`src/rtl/pwm_pkg.sv`:
```
// Shared PWM definitions: capture FSM states and the default counter width
// used by the PWM timer, comparator and capture blocks.
package pwm_pkg;

  localparam int PWM_WIDTH = 16;

  typedef enum logic [1:0] {
    IDLE = 2'd0,
    ARM  = 2'd1,
    HIGH = 2'd2,
    LOW  = 2'd3
  } state_t;

endpackage

```
`src/rtl/pwm_sync_edge.sv`:
```
// PWM_IN synchronizer (SYNC_STAGES flops) plus a delay flop for edge detect.
// o_s lags i_pwm by SYNC_STAGES edges; o_rise/o_fall are combinational from o_s and its delayed copy.
module pwm_sync_edge #(
  parameter int SYNC_STAGES = 2
) (
  input  logic i_clk,
  input  logic i_rst,
  input  logic i_pwm,
  output logic o_s,
  output logic o_rise,
  output logic o_fall
);

  logic [SYNC_STAGES-1:0] r_sync;
  logic                   r_s_d;

  always_ff @(posedge i_clk or posedge i_rst) begin
    if (i_rst) begin
      r_sync <= '0;
      r_s_d  <= 1'b0;
    end else begin
      r_sync <= {r_sync[SYNC_STAGES-2:0], i_pwm};
      r_s_d  <= r_sync[SYNC_STAGES-1];
    end
  end

  assign o_s    = r_sync[SYNC_STAGES-1];
  assign o_rise = r_sync[SYNC_STAGES-1] & ~r_s_d;
  assign o_fall = ~r_sync[SYNC_STAGES-1] & r_s_d;

endmodule

```
`src/rtl/pwm_capture.sv`:
```
// Measures period and high time of PWM_IN in clock cycles, with stuck-input timeout.
// VALID is registered one edge after the synchronized rise (SYNC_STAGES+1 edges after PWM_IN rises).
module pwm_capture
  import pwm_pkg::*;
#(
  parameter int WIDTH       = PWM_WIDTH,
  parameter int SYNC_STAGES = 2
) (
  input  logic             CLK,
  input  logic             RST,
  input  logic             ENABLE,
  input  logic             PWM_IN,
  input  logic [WIDTH-1:0] TIMEOUT,
  output logic [WIDTH-1:0] PERIOD_OUT,
  output logic [WIDTH-1:0] HIGH_OUT,
  output logic             VALID,
  output logic             STUCK,
  output logic             LEVEL,
  output logic             OVF
);

  localparam logic [WIDTH-1:0] CNT_MAX = '1;
  localparam logic [WIDTH-1:0] CNT_ONE = WIDTH'(1);

  logic w_s, w_rise, w_fall;

  pwm_sync_edge #(
    .SYNC_STAGES(SYNC_STAGES)
  ) u_sync (
    .i_clk (CLK),
    .i_rst (RST),
    .i_pwm (PWM_IN),
    .o_s   (w_s),
    .o_rise(w_rise),
    .o_fall(w_fall)
  );

  state_t           r_state, w_state_nxt;
  logic [WIDTH-1:0] r_per_cnt, w_per_nxt;
  logic [WIDTH-1:0] r_high_cnt, w_high_nxt;
  logic [WIDTH-1:0] r_hold, w_hold_nxt;
  logic             r_ovf, w_ovf_nxt;
  logic             w_meas, w_stuck;

  logic             w_per_sat, w_high_sat;
  logic [WIDTH-1:0] w_per_inc, w_high_inc;
  logic             w_to_arm, w_to_run;

  assign w_per_sat  = (r_per_cnt == CNT_MAX);
  assign w_high_sat = (r_high_cnt == CNT_MAX);
  assign w_per_inc  = w_per_sat ? CNT_MAX : r_per_cnt + CNT_ONE;
  assign w_high_inc = w_high_sat ? CNT_MAX : r_high_cnt + CNT_ONE;

  // ARM's idle counter restarts from 0 after a report, so it fires one count
  // earlier to keep repeated stuck reports exactly TIMEOUT cycles apart.
  assign w_to_arm = (TIMEOUT != '0) && (r_per_cnt == TIMEOUT - CNT_ONE);
  assign w_to_run = (TIMEOUT != '0) && (r_per_cnt == TIMEOUT);

  always_comb begin
    w_state_nxt = r_state;
    w_per_nxt   = r_per_cnt;
    w_high_nxt  = r_high_cnt;
    w_hold_nxt  = r_hold;
    w_ovf_nxt   = r_ovf;
    w_meas      = 1'b0;
    w_stuck     = 1'b0;
    if (!ENABLE) begin
      w_state_nxt = IDLE;
      w_per_nxt   = '0;
      w_high_nxt  = '0;
      w_hold_nxt  = '0;
      w_ovf_nxt   = 1'b0;
    end else begin
      case (r_state)
        IDLE: w_state_nxt = ARM;
        ARM: begin
          if (w_rise) begin
            w_per_nxt   = CNT_ONE;
            w_high_nxt  = CNT_ONE;
            w_ovf_nxt   = 1'b0;
            w_state_nxt = HIGH;
          end else if (w_to_arm) begin
            w_stuck = 1'b1;
          end else begin
            w_per_nxt = w_per_inc;
          end
        end
        HIGH: begin
          if (w_to_run) begin
            w_stuck = 1'b1;
          end else begin
            w_per_nxt  = w_per_inc;
            w_high_nxt = w_high_inc;
            w_ovf_nxt  = r_ovf | w_per_sat | w_high_sat;
            if (w_fall) begin
              w_hold_nxt  = r_high_cnt;
              w_state_nxt = LOW;
            end
          end
        end
        LOW: begin
          if (w_rise) begin
            w_meas      = 1'b1;
            w_per_nxt   = CNT_ONE;
            w_high_nxt  = CNT_ONE;
            w_ovf_nxt   = 1'b0;
            w_state_nxt = HIGH;
          end else if (w_to_run) begin
            w_stuck = 1'b1;
          end else begin
            w_per_nxt = w_per_inc;
            w_ovf_nxt = r_ovf | w_per_sat;
          end
        end
        default: w_state_nxt = IDLE;
      endcase
      if (w_stuck) begin
        w_state_nxt = ARM;
        w_per_nxt   = '0;
        w_high_nxt  = '0;
        w_ovf_nxt   = 1'b0;
      end
    end
  end

  always_ff @(posedge CLK or posedge RST) begin
    if (RST) begin
      r_state    <= IDLE;
      r_per_cnt  <= '0;
      r_high_cnt <= '0;
      r_hold     <= '0;
      r_ovf      <= 1'b0;
    end else begin
      r_state    <= w_state_nxt;
      r_per_cnt  <= w_per_nxt;
      r_high_cnt <= w_high_nxt;
      r_hold     <= w_hold_nxt;
      r_ovf      <= w_ovf_nxt;
    end
  end

  logic [WIDTH-1:0] r_period_out, r_high_out;
  logic             r_valid, r_stuck, r_level, r_ovf_out;

  always_ff @(posedge CLK or posedge RST) begin
    if (RST) begin
      r_period_out <= '0;
      r_high_out   <= '0;
      r_valid      <= 1'b0;
      r_stuck      <= 1'b0;
      r_level      <= 1'b0;
      r_ovf_out    <= 1'b0;
    end else begin
      r_valid <= w_meas | w_stuck;
      if (w_meas) begin
        r_period_out <= r_per_cnt;
        r_high_out   <= r_hold;
        r_stuck      <= 1'b0;
        r_ovf_out    <= r_ovf;
      end else if (w_stuck) begin
        r_period_out <= '0;
        r_high_out   <= '0;
        r_stuck      <= 1'b1;
        r_level      <= w_s;
        r_ovf_out    <= 1'b0;
      end
    end
  end

  assign PERIOD_OUT = r_period_out;
  assign HIGH_OUT   = r_high_out;
  assign VALID      = r_valid;
  assign STUCK      = r_stuck;
  assign LEVEL      = r_level;
  assign OVF        = r_ovf_out;

endmodule
```
`config.mk`:
```
export PLATFORM = asap7
export DESIGN_NAME = pwm_capture
export DESIGN_NICKNAME = d
export VERILOG_FILES = /design/src/rtl/pwm_pkg.sv /design/src/rtl/pwm_sync_edge.sv /design/src/rtl/pwm_capture.sv
export SDC_FILE = /design/constraint.sdc
export NUM_CORES = 1
export LEC_CHECK = 0
export BUFFER_PORTS_ARGS = -buffer_cell BUFx2_ASAP7_75t_R
export CAP_MARGIN = 20
export CORE_MARGIN = 1
export CORE_UTILIZATION = 59
export CORNER = BC
export CTS_BUF_LIST = BUFx8_ASAP7_75t_R
export CTS_CLUSTER_DIAMETER = 10
export CTS_CLUSTER_SIZE = 28
export DETAILED_ROUTE_END_ITERATION = 10
export HOLD_SLACK_MARGIN = 15.0
export PLACE_DENSITY_LB_ADDON = 0.12
export RECOVER_POWER = 25
export SLEW_MARGIN = 10
export SYNTH_ARGS = -nofsm -noshare
export SYNTH_HDL_FRONTEND = slang
export SYNTH_SLANG_ARGS = --single-unit
```
`constraint.sdc`:
```
# times in ps, capacitances in fF
create_clock -name CLK -period 380 [get_ports CLK]
set_input_delay 76 -clock CLK [delete_from_list [all_inputs] [get_ports CLK]]
set_output_delay 76 -clock CLK [all_outputs]
set_load 5 [all_outputs]
```
* Word level (Yosys, flattened, before mapping)
Index checks and enable logic that the tools add are counted.
** Storage, ports and cells
- Flip-flop bits (word level) :: 90
- Bits in latches :: 0
- Memory bits (writable) :: 0
- Bits in read-only memories :: 0
- Input bits :: 20
- Output and inout port bits :: 36
- Word-level logic and storage cells :: 102
- Memories kept :: 0
** Operators by class
- Add/subtract/negate cells :: 3
- $mul :: 0
- Div/mod/pow operators :: 0
- Magnitude comparators :: 0
- Eq/ne operators :: 18
- Shifts and indexed selects :: 0
- Mux-type cells :: 48
- Bitwise operators :: 8
- Reductions and logical operators :: 12
** Operators by type and width (count)
- $mux W16 :: 19
- $pmux W16 S3 :: 1
- $add A16 B1 Y16 const B :: 2
- $eq A16 B16 Y1 :: 2
- $eq A16 B16 Y1 const B :: 2
- $pmux W16 S2 :: 1
- $mux W1 :: 19
- $reduce_bool A16 Y1 :: 1
- $sub A16 B1 Y16 const B :: 1
- $mux W2 :: 5
- $ne A5 B4 Y1 const B :: 2
- $reduce_and A3 Y1 :: 3
- $ne A4 B2 Y1 const B :: 2
- $ne A4 B3 Y1 const B :: 2
- $pmux W1 S3 :: 2
- $pmux W2 S3 :: 1
- $ne A5 B1 Y1 const B :: 1
- $eq A2 B2 Y1 const B :: 2
- $ne A2 B1 Y1 const B :: 2
- $ne A4 B4 Y1 const B :: 1
- $reduce_and A2 Y1 :: 2
- $reduce_and A4 Y1 :: 1
- $not A1 Y1 :: 3
- $or A1 B1 Y1 :: 3
- 7 further kinds :: 9

* Logic depth before layout (Yosys ltp)
Gate-level depths: netlist (run 1).
- Depth after elaboration :: 10
- Depth in mapped cells :: 11
- Depth with buffers taken out :: 8

* Hierarchy
From an unflattened synthesis (run 1), not the netlist that was laid out.
** Second synthesis, totals
- Cell total of the unflattened synthesis :: 548
- Area, all modules :: 79.301 µm²
** By module, submodules not included
- pwm_capture :: instances 1, cells each 539, area each 77.711 µm², seq. area each 32.980 µm²
- pwm_sync_edge :: instances 1, cells each 9, area each 1.589 µm², seq. area each 1.137 µm²

* Worst setup path before layout (run 1)
Ideal clock, no wire load.
- Kind :: input-to-reg
- Start :: input TIMEOUT[8]
- End :: register r_high_out[10] (netlist: HIGH_OUT[10])
- Library setup time :: 15.7 ps
- Arrival :: 308.8 ps
- Required time :: 364.3 ps
- Slack :: 55.5 ps
- Cell stages on the path :: 11
- Buffers on the path :: 3
- Cells stage by stage :: BUFx2 OR4x1 OR3x1 AO221x1 OA211x2 AO21x1 AND4x1 OA21x2 BUFx2 BUFx3 OAI22x1
** On the way
- Cells in the longest elaborated chain, start to end :: 9
- Elaborated cells on any way between the ends :: 14
- Classes of those cells :: add/sub: 1; eq/ne: 2; mux: 7; reduce/logical: 4
** Ends and longest elaborated chain
- start, declared :: line pwm_capture.sv:13 : input logic [WIDTH-1:0] TIMEOUT,
- $sub A16 B1 Y16 :: line pwm_capture.sv:56 : assign w_to_arm = (TIMEOUT != '0) && (r_per_cnt == TIMEOUT - CNT_ONE);
- $eq A16 B16 Y1 :: line pwm_capture.sv:56
- $logic_and A1 B1 Y1 :: line pwm_capture.sv:56
- $mux W1 :: line pwm_capture.sv:82 : end else if (w_to_arm) begin
- $mux W1 :: line pwm_capture.sv:77 : if (w_rise) begin
- $pmux W1 S3 (*) :: line pwm_capture.sv:74 : case (r_state)
- $mux W1 (*) (2 in a row) :: line pwm_capture.sv:67 : if (!ENABLE) begin
- $reduce_bool A2 Y1 (no source line) (*)
- end signal, assigned :: line pwm_capture.sv:157 : r_high_out <= r_hold;
- end, declared :: line pwm_capture.sv:142 : logic [WIDTH-1:0] r_period_out, r_high_out;
Every way passes the cells marked *; elsewhere a longest branch is shown, timed or not. The select of a mux whose other input is x is not followed.
A chain may end at the register's enable or synchronous reset.

* Worst setup path in the final report (run 1)
- Start :: register r_per_cnt[2]
- End :: register r_per_cnt[11]
** On the way
- Cells in the longest elaborated chain, start to end :: 8
- Elaborated cells on any way between the ends :: 23
- Classes of those cells :: add/sub: 1; eq/ne: 5; mux: 14; reduce/logical: 3
** Ends and longest elaborated chain
- start, declared :: line pwm_capture.sv:39 : logic [WIDTH-1:0] r_per_cnt, w_per_nxt;
- start signal, assigned :: line pwm_capture.sv:135 : r_per_cnt <= w_per_nxt;
- parallel branches: the longest is 8 deep, another holds $add A16 B1 Y16
Parallel ways; which one is timed is not known. The select of a mux whose other input is x is not followed.

==> results of run 1 <==
-- layer usage --
metal  up-vias  wire length (um)
M6           0                 0
M1        2114                 -
M7           -                 0
M4          37               146
M5           0                39
M2        3178               619
M3         371               684
-- layout by cell type (no fill, tap or decap), types with 3 or more instances in the layout --
cell type    count
AO21x1          27
AOI21x1          8
AO221x1          4
AND4x1           6
AND2x2          10
OR5x1            7
OR3x1           27
XOR2x2          12
INVx5            3
OAI21x1         15
BUFx2           56
TIEHIx1         90
BUFx8           10
OAI22x1         54
AOI22x1          8
DFFASRHQNx1     90
AND3x1          14
INVx1           70
AO32x1           5
OA21x2          28
NOR3x1           3
XNOR2x2         16
NAND2x1         48
OR2x2            7
OA211x2          3
NOR2x1          23
OR4x2            3
OR4x1           17
BUFx3           12
-- flip-flops by register name, indices dropped and copies added, names as in the netlist --
signal and flops:
HIGH_OUT 16, r_per_cnt 16, LEVEL 1, OVF 1, u_sync.r_sync 2, PERIOD_OUT 16
r_hold 16, r_high_cnt 16, STUCK 1, VALID 1, r_ovf 1, r_state 2
u_sync.r_s_d 1
-- cells by family (layout without fill, tap and decap cells) --
| kind of cell | count (synthesis) | in the layout |
|---|---|---|
| AOI/OAI and AO/OA | 160 | 160 |
| xor gates and xnor gates | 28 | 28 |
| buffers and inverters | 111 | 154 |
| DFF | 90 | 90 |
| other | 1 | 90 |
| and+or+nand+nor | 171 | 171 |
-- metrics by stage --
step           cells  instance area, um^2  total power [uW]
3_3_place_gp     763                 89.4               484
3_5_place_dp     763                 89.4               485
2_1_floorplan    650                 85.0               447
4_1_cts          779                 91.9               751
6_report         779                 91.8               749
5_1_grt          779                 91.8               771
-- worst max-delay path, stage by stage (launching register included) --
cell	delay, ps
DFFASRHQNx1	62
OR5x1	46
OR5x2	51
OR5x1	46
OR4x2	43
AND2x2	23
AND3x1	14
OA21x2	19
NOR2x2	7
-- cell type report --
cell class | count | area, um^2 | area share [%]
Multi-Input combinational cell | 359 | 40.5 | 44.1
Sequential cell | 90 | 34.1 | 37.2
Timing Repair Buffer | 68 | 5.13 | 5.59
Tie cell | 90 | 3.94 | 4.29
Inverter | 70 | 3.06 | 3.33
Tap cell | 86 | 2.51 | 2.73
Clock buffer | 10 | 1.75 | 1.91
Clock inverter | 6 | 0.787 | 0.858
-- power groups by stage --
stage	Combinational, uW	Clock (uW)	Sequential, uW
2_1_floorplan	172	0	275
3_3_place_gp	208	0	276
3_5_place_dp	209	0	276
4_1_cts	210	271	270
5_1_grt	219	281	271
6_report	210	269	270
-- how the worst max path moves through the flow --
stage / startpoint / to / cells after the start
3_3_place_gp: TIMEOUT[3] / r_per_cnt[12] / 9
6_report: r_per_cnt[2] / r_per_cnt[11] / 8
3_5_place_dp: TIMEOUT[3] / r_per_cnt[12] / 9
4_1_cts: r_per_cnt[2] / r_per_cnt[11] / 8
2_1_floorplan: TIMEOUT[8] / HIGH_OUT[10] / 11
5_1_grt: r_per_cnt[2] / r_per_cnt[11] / 8
==> results.md, run 1 <==
* Max_slew headroom at 7.69%
* Total CTS buffers at 9
* Initial Util at 59.9%
* CP max FO at 7
* Max clock buf depth at 2
* Via/cell ratio at 7.32
* Area of the die at 188 um^2
* Power density cells at 8150 nW/um^2
* Worst slack, placed at 24.6 ps
* Critical Path End Type: flip-flop
* Synth cell types at 39
* Grt ovf at 0
* Cell area after synthesis at 81.1 um^2
* Ratio of cells with drive above 1 in the final layout at 25.0%
* Clock Skews at 3.65 ps
* Critical Path AT at 359 ps
* First-pass GRT wire length at 2.45 mm
* TritonRoute pass-1 iters at 4
* Kind of critical path: flip-flop to flip-flop
* CTS tree: done
* Final core utilization at 67.8%
* Chip width at 13.7 um
* Grt M3 use at 17.4%
* RSZ-0062 raised after global routing: no
* Area Overhead vs Synth at 13.3%
* Failing checks: max-capacitance violations
* Endpoints failing setup at 0
* Clock share of power at 35.9%
* Synth Flop Type: DFFASRHQNx1
* # clock sinks at 90
* Worst Hold Margin at 31.1 ps
* Asr flop ratio synth at 100%
* WHS Path Cells at 1
* Drc violations at 0
* HPWL after DPL at 1.12 mm
* Hold endpoint: u_sync.r_sync[0]
* Worst r2r path cells at 8
* Mapped Cells at 561
* Max-Cap Viols at 1
* Fmax at 3040 MHz
* CTS hold repair buffers at 0
* WL final at 1.49 mm
* Sw Share at 36.9%
* Fin. Hold Viols at 0
* Yosys warnings at 1
* Core Area at 135 um^2
* GRT M2 Usage at 26.4%
* Post-synthesis adder-cell area fraction at 0%
* Synth area leader: DFFASRHQNx1
* Mean Syn Cell Area at 0.145 um^2
* CTS root buffer: BUFx8
* H-Tree Depth at 3
* XOR/XNOR share of the synthesized area at 5.54%
* GP Congestion at 0.534
* Final setup TNS at 0 ps
* RR Endpoint: r_per_cnt[11]
* Flip-flop and latch count after synthesis at 90
* Worst-Margin Slew at 295 ps
* Final worst path period need at 329 ps
* Post-route ant nets at 0
* Wirelength per Cell at 1.91 um
* Required @ worst endpoint at 409 ps
* Post-synth top cells: DFFASRHQNx1 (90), INVx1 (70), OAI22x1 (54)
* Crit share post-route at 86.6%
* RR Startpoint: r_per_cnt[2]
* Main area contributors after synthesis: DFFASRHQNx1 (42%), OAI22x1 (9.7%), NAND2x1 (5.2%), INVx1 (3.8%), OA21x2 (3.5%)
* Fin worst setup slack at 50.9 ps
* Largest family of logic cells by synthesized area: compound AO/OA/AOI/OAI gates
* Status: complete, but fails checks
* Sequential-to-total area share from yosys stat at 42.1%
* Clock latency on the worst-skew pair at 43 ps
* Busiest layer in global routing: M2
* CP Launch Type: flip-flop
* Layout net count at 708
* Routed vias at 5700
* Die H at 13.7 um
* Worst VDD drop at 3.47 mV
* Share of power burned in registers at 36.1%
* Post-synthesis simple-gate area fraction at 19.7%
* Min-delay src: PWM_IN
* DR iter-0 viols at 100
* Final Max Slew Viols at 0
* Int Pwr at 472 uW
* Fillers at 697
* Clock-pin slew of the registers on the worst-case setup and hold paths at 17 ps
* Post-CTS Resized at 0
* Post-synth top area share at 42.1%
* Switch Pwr at 276 uW
* Static Leak at 0.0426 uW
* Site Rows at 43
* R2R setup slack at 51 ps
* Compound-Gate Fraction of Synth Area at 24.7%
* Ports at 56
* GRT Resource Usage Total at 9.82%
* Worst min-delay path class: primary input to flip-flop
* Setup bufs post-CTS at 0
* Count leader, synth: DFFASRHQNx1
* Pin count of the biggest net entering global routing at 51
* M4 usage at 1.91%
* Vias in the first global route at 4947
* Logic gate share of total power at 28.1%
* Antenna Cells at 0
* PortBufs at 55
(Power assumes the default switching activity.)
==> inputs of run 2 (changes only) <==
SLEW_MARGIN = 25   (was 10)
clock period = 420 ps   (was 380 ps; I/O delays follow)
==> run 2 against run 1 <==
Compared with the run above:
- the run now ends clean
- combinational power fell by 9.5%
- clock power fell by 13%
- global-route usage is essentially flat
- sequential power shrank 9.3%
- flip-flop and latch count unchanged
- hold slack got worse by 0.88 ps
- utilization fell by 0.18 points
- setup slack gained 36 ps
- critical path type unchanged
==> results.md, run 2 (synthesis gave the netlist of run 1 again) <==
* Max-Cap Viols at 0 (was 1)
* Via/cell ratio at 7.29 (was 7.32)
* WL final at 1.51 mm (was 1.49 mm)
* HPWL after DPL at 1.11 mm (was 1.12 mm)
* RR Startpoint: r_per_cnt[3] (was r_per_cnt[2])
* Final setup TNS at 0 ps (unchanged)
* Fmax at 3010 MHz (was 3040 MHz)
* Routed vias at 5645 (was 5700)
* Worst VDD drop at 3.34 mV (was 3.47 mV)
* First-pass GRT wire length at 2.43 mm (was 2.45 mm)
* Routed wl M3 at 710 um (was 684 um)
* Wl on M2 at 627 um (was 619 um)
* PortBufs at 55 (unchanged)
* RR Endpoint: r_per_cnt[11] (unchanged)
* CTS tree: done (unchanged)
* Worst r2r path cells at 8 (unchanged)
* Clock Skews at 3.10 ps (was 3.65 ps)
* Initial Util at 59.9% (unchanged)
* Fin. Hold Viols at 0 (unchanged)
* # clock sinks at 90 (unchanged)
* Critical Path AT at 361 ps (was 359 ps)
* Most frequent cells in the layout: DFFASRHQNx1 (90), TIEHIx1 (90), INVx1 (70), BUFx2 (56), OAI22x1 (54) (unchanged)
* GP Congestion at 0.545 (was 0.534)
* Total CTS buffers at 9 (unchanged)
* Antenna Cells at 0 (unchanged)
* Hold endpoint: u_sync.r_sync[1] (was u_sync.r_sync[0])
* Final worst path period need at 333 ps (was 329 ps)
* Die H at 13.7 um (unchanged)
* Worst slack, placed at 57.1 ps (was 24.6 ps)
* Crit share post-route at 79.2% (was 86.6%)
* Area of the die at 188 um^2 (unchanged)
* WHS Path Cells at 1 (unchanged)
* Power density cells at 7290 nW/um^2 (was 8150 nW/um^2)
* Clock-pin slew of the registers on the worst-case setup and hold paths at 14 ps (was 17 ps)
* CP max FO at 7 (unchanged)
* Endpoints failing setup at 0 (unchanged)
* Kind of critical path: flip-flop to flip-flop (unchanged)
* Final Max Slew Viols at 0 (unchanged)
* Pin count of the biggest net entering global routing at 91 (was 51)
* Static Leak at 0.0420 uW (was 0.0426 uW)
* Max clock buf depth at 2 (unchanged)
* CTS root buffer: BUFx8 (unchanged)
* Required @ worst endpoint at 449 ps (was 409 ps)
* Fillers at 725 (was 697)
* Worst min-delay path class: flip-flop to flip-flop (was primary input to flip-flop)
* Ratio of cells with drive above 1 in the final layout at 24.4% (was 25.0%)
* Fin worst setup slack at 87.4 ps (was 50.9 ps)
* Setup bufs post-CTS at 0 (unchanged)
* Worst-Margin Slew at 299 ps (was 295 ps)
* GRT Resource Usage Total at 9.85% (was 9.82%)
* Chip width at 13.7 um (unchanged)
* Vias in the first global route at 4882 (was 4947)
* Min-delay src: u_sync.r_sync[0] (was PWM_IN)
* Area Overhead vs Synth at 12.9% (was 13.3%)
* Core Area at 135 um^2 (unchanged)
* CP Launch Type: flip-flop (unchanged)
* CTS hold repair buffers at 0 (unchanged)
* Layout net count at 703 (was 708)
* Non-filler cells, final at 774 (was 779)
* Clock latency on the worst-skew pair at 42 ps (was 43 ps)
* Ports at 56 (unchanged)
* Grt ovf at 0 (unchanged)
* H-Tree Depth at 3 (unchanged)
* DR iter-0 viols at 169 (was 100)
* RSZ-0062 raised after global routing: no (unchanged)
* Site Rows at 43 (unchanged)
* TritonRoute pass-1 iters at 4 (unchanged)
* Placed cell count at 758 (was 763)
* M4 wire length at 138 um (was 146 um)
* Max_slew headroom at 6.54% (was 7.69%)
* Post-route ant nets at 0 (unchanged)
* Critical Path End Type: flip-flop (unchanged)
* Total power draw at 668 uW (was 749 uW)
* Drc violations at 0 (unchanged)
* Wirelength per Cell at 1.94 um (was 1.91 um)
* Status: finished clean (was complete, but fails checks)
* R2R setup slack at 87 ps (was 51 ps)
* Post-CTS Resized at 0 (unchanged)
[run 2: worst max-delay path by stage]
stage | from | to | slack [ps] | cells past startpoint
5_1_grt | r_per_cnt[3] | r_per_cnt[5] | 84 | 8
2_1_floorplan | TIMEOUT[8] | HIGH_OUT[10] | 88 | 11
3_3_place_gp | TIMEOUT[3] | r_per_cnt[12] | 61 | 9
4_1_cts | r_per_cnt[3] | r_per_cnt[11] | 91 | 8
6_report | r_per_cnt[3] | r_per_cnt[11] | 87 | 8
3_5_place_dp | TIMEOUT[3] | r_per_cnt[12] | 57 | 9
[run 2: critical path: stages, from the launching register on]
cell	delay, ps
DFFASRHQNx1	63
OR5x1	47
OR5x2	51
OR5x1	47
OR4x2	44
AND2x2	24
AND3x1	14
OA21x2	18
NOR2x2	8
[run 2: where the power goes]
group,switching (uW),internal [uW],total (uW),leakage (uW)
logic,117,72.9,190,0.0305
registers,8.36,236,245,0.00961
clock network,125,108,233,0.00184
[run 2: stage by stage]
stage | utilization [%] | hold WS [ps] | area, um^2
2_1_floorplan | - | 30.8 | 85.0
3_3_place_gp | 65.8 | 31.6 | 89.0
3_5_place_dp | 65.8 | 32.0 | 89.0
4_1_cts | 67.7 | 30.1 | 91.6
5_1_grt | 67.6 | 30.7 | 91.6
6_report | 67.6 | 30.3 | 91.6
[run 2: layout make-up]
class                   instances  area, um^2  share of cell area (%)
well taps                      86        2.51                    2.74
multi-input cells             359        40.5                    44.3
clock buffers                   9        1.57                    1.72
flip-flops and latches         90        34.1                    37.3
clock inverters                 7        1.04                    1.13
repair buffers                 63        4.81                    5.25
inverters                      70        3.06                    3.34
tie cells                      90        3.94                    4.30
[run 2: layer usage]
metal	vias up	share of wire (%)	track usage (%)
M2	3167	42	25.8
M7	-	0	0
M5	0	1.9	2.22
M6	0	0	0
M4	33	9.2	2.62
M3	341	47	18.0
M1	2104	-	-
